--- src/rtl/drum_mult_scale.sv ---
// drum_mult_scale: back end of the DRUM approximate multiplier.
// Multiplies two K-bit truncated operands with a shift-add loop, then
// rescales the 2K-bit product by the summed operand shifts into 2*N bits.
module drum_mult_scale #(
    parameter int K  = 4,
    parameter int SW = 3,
    parameter int N  = 8
) (
    input  logic           clk,
    input  logic           rst,
    input  logic           in_valid,
    output logic           in_ready,
    input  logic [K-1:0]   a_trunc,
    input  logic [SW-1:0]  a_shift,
    input  logic [K-1:0]   b_trunc,
    input  logic [SW-1:0]  b_shift,
    output logic           out_valid,
    input  logic           out_ready,
    output logic [2*N-1:0] result,
    output logic           busy
);

    localparam int CW = (K > 1) ? $clog2(K) : 1;

    typedef enum logic [1:0] {
        IDLE  = 2'd0,
        MULT  = 2'd1,
        SCALE = 2'd2,
        DONE  = 2'd3
    } state_t;

    state_t          state;
    state_t          state_nxt;

    logic [K-1:0]    a_val;       // multiplicand
    logic [K-1:0]    b_val;       // multiplier, scanned bit by bit
    logic [SW:0]     shift_sum;   // one extra bit so the sum of two shifts never wraps
    logic [2*K-1:0]  acc;
    logic [CW-1:0]   cnt;

    logic [2*K-1:0]  mcand_ext;
    logic [2*N-1:0]  acc_ext;

    assign mcand_ext = {{K{1'b0}}, a_val};
    assign acc_ext   = {{(2*N-2*K){1'b0}}, acc};

    assign in_ready  = (state == IDLE);
    assign busy      = (state != IDLE);

    // State register.
    always_ff @(posedge clk or posedge rst) begin
        if (rst) begin
            state <= IDLE;
        end else begin
            state <= state_nxt;
        end
    end

    // Next-state logic: MULT runs for exactly K edges before SCALE.
    always_comb begin
        state_nxt = state;
        case (state)
            IDLE:    if (in_valid) state_nxt = MULT;
            MULT:    if (cnt == CW'(K-1)) state_nxt = SCALE;
            SCALE:   state_nxt = DONE;
            DONE:    if (out_ready) state_nxt = IDLE;
            default: state_nxt = IDLE;
        endcase
    end

    // Datapath: operand capture, shift-add accumulation, rescale and output hold.
    always_ff @(posedge clk or posedge rst) begin
        if (rst) begin
            a_val     <= '0;
            b_val     <= '0;
            shift_sum <= '0;
            acc       <= '0;
            cnt       <= '0;
            result    <= '0;
            out_valid <= 1'b0;
        end else begin
            case (state)
                IDLE: begin
                    if (in_valid) begin
                        a_val     <= a_trunc;
                        b_val     <= b_trunc;
                        shift_sum <= {1'b0, a_shift} + {1'b0, b_shift};
                        acc       <= '0;
                        cnt       <= '0;
                    end
                end
                MULT: begin
                    if (b_val[cnt]) begin
                        acc <= acc + (mcand_ext << cnt);
                    end
                    cnt <= cnt + 1'b1;
                end
                SCALE: begin
                    // Shifts beyond the legal range simply fall off the top.
                    result    <= acc_ext << shift_sum;
                    out_valid <= 1'b1;
                end
                DONE: begin
                    if (out_ready) begin
                        out_valid <= 1'b0;
                    end
                end
                default: ;
            endcase
        end
    end

endmodule

--- config.mk ---
export PLATFORM = ihp-sg13g2
export DESIGN_NAME = drum_mult_scale
export DESIGN_NICKNAME = d
export VERILOG_FILES = /design/src/rtl/drum_mult_scale.sv
export SDC_FILE = /design/constraint.sdc
export NUM_CORES = 1
export LEC_CHECK = 0
export BUFFER_PORTS_ARGS = -buffer_cell sg13g2_buf_4
export CAP_MARGIN = 15
export CORE_MARGIN = 20
export CORE_UTILIZATION = 35
export DETAILED_ROUTE_END_ITERATION = 10
export PLACE_DENSITY = 0.62
export SYNTH_ARGS = -nofsm -noshare
export SYNTH_HDL_FRONTEND = slang
export SYNTH_SLANG_ARGS = --single-unit
--- constraint.sdc ---
create_clock -name clk -period 4.15 [get_ports clk]
set_clock_uncertainty 0.1 [all_clocks]
set_input_delay 0.6225 -clock clk [delete_from_list [all_inputs] [get_ports clk]]
set_output_delay 0.6225 -clock clk [all_outputs]
set_load 0.1 [all_outputs]
==> results.json, run 1 <==
{
  "status": "finished, final reports clean",
  "synth_area_sq_um": 4725,
  "hold_depth": 2,
  "cts_hold_buf": 0,
  "antenna_found_initial": 0,
  "antenna_cells": 0,
  "setup_ws_ns": 2.240,
  "finalCritPeriodShare_pct": 46.03,
  "ant_nets": 0,
  "tap_cells": 0,
  "dpl.hpwl_um": 6752,
  "p_int_mw": 1.224,
  "yosysWarnings": 1,
  "pwr-share-clk_pct": 8.9,
  "worst-slew-pin-transition_ns": 0.2904,
  "fillers": 838,
  "power_switching_uw": 782.7,
  "synth_top_cell_area_share_pct": 42.52,
  "rsz0062_at_grt": "false",
  "synth.yosys.seq_area_share_pct": 42.52,
  "clk_pin_slew_ns": 0.04,
  "cts_tree": "done",
  "ctsResizeCount": 0,
  "ys_ff_latch": 41,
  "start_util_pct": 36.02,
  "synth_fp_nets": 317,
  "fin_util_pct": 40.95,
  "root_buffer": "buf_4",
  "wl_um": 8501,
  "grt_use_total_pct": 4.959,
  "power.share.switching_pct": 38.99,
  "place_congestion": 0.5036,
  "use_metal4_pct": 0,
  "p_per_area_nw_per_um2": 373.7,
  "min_period_ns": 1.910,
  "drive_above_1_share_pct": 15.25,
  "cpMostUsedCell": "buf_1",
  "final_nets": 367,
  "synth_cell_types": 36,
  "h-tree-depth": 3,
  "num_vias": 2210,
  "holdWs_ns": 0.1916,
  "cp_cell_sequence": "buf_1 > buf_1 > nor2b_2 > a221oi_1 > nor4_2 > o21ai_1 > nor2_2 > nor3_2 > mux2_1 > nand3b_1",
  "seq_power_share_pct": 42.5,
  "avgRoutedWirePerCell_um": 24.01,
  "ios": 37,
  "max_cap_viol_count": 0,
  "grt_max_degree": 9,
  "hold_violations": 0,
  "drv_slew": 0,
  "busiest_layer": "Metal2",
  "syn_inst": 299,
  "numCtsBuffers": 9,
  "path_delay_family": "simple AND/OR/NAND/NOR gates",
  "clock.fmax_mhz": 523.5,
  "vias_per_cell": 6.243,
  "total_power_mw": 2.008,
  "clockBufferDepth": 2,
  "end_kind": "register",
  "fin_tns_setup_ns": 0,
  "core_sq_um": 13120,
  "yosys-top-cells-area": "dfrbpq_1 (43%), mux2_1 (11%), o21ai_1 (6.9%)",
  "clock-sinks": 41,
  "startpoint_type": "register",
  "cp_max_fo": 8,
  "hold_class": "reg -> reg",
  "use_metal3_pct": 8.539,
  "grt_pass1_vias": 2280,
  "firstDrtPassIters": 4,
  "syn2layout_area_growth_pct": 13.71,
  "critical_path_arrival_ns": 1.92,
  "cp_data_required_time_ns": 4.16,
  "setup_viol": 0,
  "post_synth.cell_area_avg_sq_um": 15.80,
  "worst-setup-path-type": "reg -> reg",
  "crit_cells": 10,
  "use_metal2_pct": 11.64,
  "post-cts-setup-buffer-count": 0,
  "leakagePower_nw": 507.2,
  "fp.dieH_um": 156.2,
  "cp_slowest_stage_delay_ns": 0.26,
  "max_slew_margin_pct": 88.42,
  "critPathSlowestCell": "dfrbpq_1",
  "drv_fanout": 0,
  "fp.dieW_um": 156.2,
  "io_buffers": 36,
  "synth.largest_area_cell": "dfrbpq_1",
  "grt_overflow_total": 0,
  "dp_slack_ns": 2.279,
  "placementRows": 30,
  "grt_pass1_wl_um": 13740,
  "drt_iter0_drc": 113,
  "peakVddDrop_mv": 2.991,
  "share_comb_of_total_power_pct": 48.6,
  "reg2reg_depth": 10,
  "seqCellArea_sq_um": 2009,
  "post-route-drc-count": 0,
  "multi_input_area_sq_um": 2415,
  "clock_latency_ns": 0.23,
  "die_area_sq_um": 24390,
  "crit_buf_inv": 2
}
## flip-flops by register name, summed over array words and instances, names as in the netlist
| register | flops |
|---|---|
| result | 16 |
| shift_sum | 4 |
| state | 2 |
| a_val | 4 |
| acc | 8 |
| cnt | 2 |
| out_valid | 1 |
| b_val | 4 |
## logic make-up after synthesis
| kind of cell | Yosys count | synth area share [%] |
|---|---|---|
| compound gates | 70 | 14.93 |
| flops | 41 | 42.52 |
| simple gates | 111 | 20.51 |
| mux | 32 | 13.21 |
| buf+inv | 37 | 6.376 |
| xor+xnor | 8 | 2.458 |
## power by group through the flow
| stage | clock, mW | sequential, mW | combinational (mW) |
|---|---|---|---|
| after CTS | 0.185 | 0.858 | 0.976 |
| after floorplan | 0 | 1.01 | 0.631 |
| after detailed placement | 0 | 0.865 | 0.973 |
| final | 0.178 | 0.854 | 0.975 |
| after global routing | 0.201 | 0.873 | 1.05 |
| after global placement | 0 | 0.864 | 0.966 |
## Yosys cell counts
library cell and n:
dfrbpq_1 41, o21ai_1 36, nand2_1 35, mux2_1 28
inv_1 18, nor2_1 16, a22oi_1 15, buf_1 14
and2_1 10, nor3_1 10, a21o_1 9, nand2b_1 9
a21oi_1 8, nand3_1 8, xnor2_1 7, nor2b_1 6
a221oi_1 2, and3_1 2, buf_2 2, mux2_2 2
mux4_1 2, nor4_1 2, or2_1 2, or2_2 2
or3_1 2, buf_16 1, buf_4 1, buf_8 1
nand2_2 1, nand3b_1 1, nand4_1 1, nor2_2 1
nor2b_2 1, nor3_2 1, nor4_2 1, xor2_1 1
## final cells by class
class,instances,share of cell area [%]
Sequential cell,41,37.39
Multi-Input combinational cell,221,44.95
Clock buffer,9,2.432
Inverter,18,1.824
Clock inverter,7,0.7092
Timing Repair Buffer,58,12.70
## layer usage
metal | routed length (um) | share of wire, %
Metal5 | 0 | 0
Metal4 | 113 | 1.3
Metal3 | 4039 | 48
Metal2 | 4348 | 51
## placed cells by master, fill, tap and decap left out, drive strengths merged
cell,Yosys,routed
dfrbpq,41,41
nand4,1,1
a22oi,15,15
o21ai,36,36
mux2,30,30
or2,4,4
nor2b,7,7
nand2,36,36
a21oi,8,8
mux4,2,2
a21o,9,9
xor2,1,1
a221oi,2,2
nand3,8,8
and3,2,2
or3,2,2
inv,18,25
nor2,17,17
nor4,3,3
xnor2,7,7
nand3b,1,1
and2,10,10
nand2b,9,9
nor3,11,11
buf,19,67
## worst min-delay path: stages, from the launching register on
cell and delay, ns:
dfrbpq_1 0.18, nand2_1 0.04, o21ai_1 0.04
## path summary, 6_finish.rpt
path	startpoint	slack [ns]	end
max in group asynchronous	rst	2.58	result[12]$_DFFE_PP0P_
min in group asynchronous	rst	0.62	cnt[0]$_DFFE_PP0P_
hold / removal	result[12]$_DFFE_PP0P_	0.19	result[12]$_DFFE_PP0P_
setup reg to reg	cnt[0]$_DFFE_PP0P_	2.24	acc[6]$_DFFE_PP0P_
setup / recovery	cnt[0]$_DFFE_PP0P_	2.24	acc[6]$_DFFE_PP0P_
hold reg to reg	result[12]$_DFFE_PP0P_	0.19	result[12]$_DFFE_PP0P_
## stage by stage
stage,std cells,cell area [sq um]
final,354,5372
after global routing,354,5372
after CTS,354,5372
after detailed placement,338,5204
after global placement,338,5204
after floorplan,299,4725
No activity file was read; power rests on OpenSTA's default activity.
==> run 2: changes to the inputs <==
--- a/config.mk
+++ b/config.mk
@@ -10,7 +10,7 @@
 export CORE_MARGIN = 20
 export CORE_UTILIZATION = 35
 export DETAILED_ROUTE_END_ITERATION = 10
-export PLACE_DENSITY = 0.62
+export PLACE_DENSITY = 0.64
 export SYNTH_ARGS = -nofsm -noshare
 export SYNTH_HDL_FRONTEND = slang
 export SYNTH_SLANG_ARGS = --single-unit
==> constraint.sdc (replaced) <==
create_clock -name clk -period 1.6 [get_ports clk]
set_clock_uncertainty 0.1 [all_clocks]
set_input_delay 0.24 -clock clk [delete_from_list [all_inputs] [get_ports clk]]
set_output_delay 0.24 -clock clk [all_outputs]
set_load 0.1 [all_outputs]
==> run 2 against run 1 <==
Net effect: global-route usage rose by 0.10 points; clock power rose to 2.7 times the previous value; via count rose by 1.4%; utilization grew 1.7 points; sequential power grew to 2.6 times the previous value; flip-flop and latch count did not move; die area did not move; maximum frequency increased by 25%; largest power group unchanged; first-iteration DRC count grew 26%.
==> results.json, run 2 (synthesis results as in run 1) <==
{
  "cp_data_required_time_ns": 1.62,
  "place_congestion": 0.5114,
  "biggestRegsByFlops": "result (16), acc (8)",
  "min_period_ns": 1.528,
  "status": "finished, final reports clean",
  "setup_ws_ns": 0.07206,
  "placementRows": 30,
  "num_vias": 2241,
  "cp_max_fo": 6,
  "peakVddDrop_mv": 10.79,
  "fp.dieW_um": 156.2,
  "syn2layout_area_growth_pct": 18.36,
  "design_area_sq_um": 5592,
  "avgRoutedWirePerCell_um": 23.71,
  "vias_per_cell": 6.008,
  "firstDrtPassIters": 4,
  "wl_um": 8843,
  "layout_commonest_cell": "buf_4",
  "drv_fanout": 0,
  "dp.cells": 351,
  "top_register": "result",
  "clock_latency_ns": 0.24,
  "clock-sinks": 41,
  "ant_nets": 0,
  "numCtsBuffers": 9,
  "antenna_found_initial": 0,
  "drv_slew": 0,
  "seqCellArea_sq_um": 2019,
  "fillers": 830,
  "start_util_pct": 36.02,
  "max_cap_viol_count": 0,
  "cts_hold_buf": 0,
  "dpl.hpwl_um": 7061,
  "final_nets": 386,
  "fp.dieH_um": 156.2,
  "final_cell_mix": "buf_4 (46), o21ai_1 (36), dfrbpq_1 (35), nand2_1 (34), buf_1 (31)",
  "ios": 37,
  "grt_overflow_total": 0,
  "worst-slew-pin-transition_ns": 0.2521,
  "grt_max_degree": 9,
  "hold_violations": 0,
  "clockBufferDepth": 2,
  "io_buffers": 36,
  "finalCritPeriodShare_pct": 95.50,
  "end_kind": "register",
  "die_area_sq_um": 24390,
  "worst-setup-path-type": "reg -> reg",
  "startpoint_type": "register",
  "clk_pin_slew_ns": 0.05,
  "grt_use_total_pct": 5.063,
  "critical_path_arrival_ns": 1.55,
  "hold_class": "in -> reg",
  "p_per_area_nw_per_um2": 962.8,
  "max_slew_margin_pct": 89.95,
  "largest_reg_flops": 16,
  "post-route-drc-count": 0,
  "core_sq_um": 13120,
  "place_area_sq_um": 5338,
  "grt_pass1_vias": 2296,
  "multi_input_area_sq_um": 2420,
  "tap_cells": 0,
  "antenna_cells": 0,
  "drt_iter0_drc": 142,
  "leakagePower_nw": 498.5,
  "final_cells": 373,
  "h-tree-depth": 3,
  "dp_slack_ns": 0.03131,
  "drive_above_1_share_pct": 19.57,
  "root_buffer": "buf_4",
  "setup_viol": 0,
  "cts_tree": "done",
  "grt_pass1_wl_um": 14010,
  "clock.fmax_mhz": 654.5
}
run 2: per-stage QoR:
stage               hold slack (ns)  utilization (%)  setup TNS, ns  total power, mW
detailed placement           0.1784            40.69              0            4.851
global placement             0.1765            40.69              0            4.800
global route                0.03106            42.63       -0.01817            5.702
finish                      0.06030            42.63              0            5.384
CTS                         0.04800            41.98              0            5.328
floorplan                    0.1973                -              0            4.273
run 2: power breakdown:
group	switching [mW]	internal, mW
logic	1.59	1.11
clock network	0.253	0.220
registers	0.238	1.97
total	2.08	3.30
run 2: critical path: stages, from the launching register on:
cell and delay [ns]:
dfrbpq_2 0.22, buf_1 0.10, or2_2 0.14, a22oi_1 0.12, o21ai_1 0.10, o21ai_1 0.18, nor2_2 0.10, nor3_2 0.11
mux2_1 0.17, nand3b_1 0.09
run 2: path summary, 6_finish.rpt:
path | startpoint | end | slack, ns | cells after the start
max | cnt[0]$_DFFE_PP0P_ | acc[6]$_DFFE_PP0P_ | 0.07 | 9
min | in_valid | acc[7]$_DFFE_PP0P_ | 0.06 | 2
max reg2reg | cnt[0]$_DFFE_PP0P_ | acc[6]$_DFFE_PP0P_ | 0.07 | 9
min reg2reg | result[9]$_DFFE_PP0P_ | result[9]$_DFFE_PP0P_ | 0.19 | 2
max in group asynchronous | rst | result[9]$_DFFE_PP0P_ | 0.83 | 4
min in group asynchronous | rst | shift_sum[3]$_DFFE_PP0P_ | 0.28 | 2
run 2: layer usage:
| metal | wire length (um) | vias to the layer above | global-route usage [%] |
|---|---|---|---|
| Metal3 | 3931 | 37 | 8.205 |
| Metal1 | - | 1208 | - |
| Metal5 | 0 | - | 0 |
| Metal4 | 169 | 0 | 0 |
| Metal2 | 4742 | 996 | 12.55 |
run 2: timing repair:
action,CTS,global route
setup buffers,0,6
endpoints found under the hold margin,0,0
setup endpoints to repair,0,4
resized for setup,0,13
run 2: final cells by class:
| cell class | instances | area share (%) |
|---|---|---|
| flip-flops and latches | 41 | 36.11 |
| repair buffers | 77 | 15.61 |
| clock inverters | 7 | 0.6814 |
| clock buffers | 9 | 2.336 |
| multi-input cells | 221 | 43.28 |
| inverters | 18 | 1.979 |
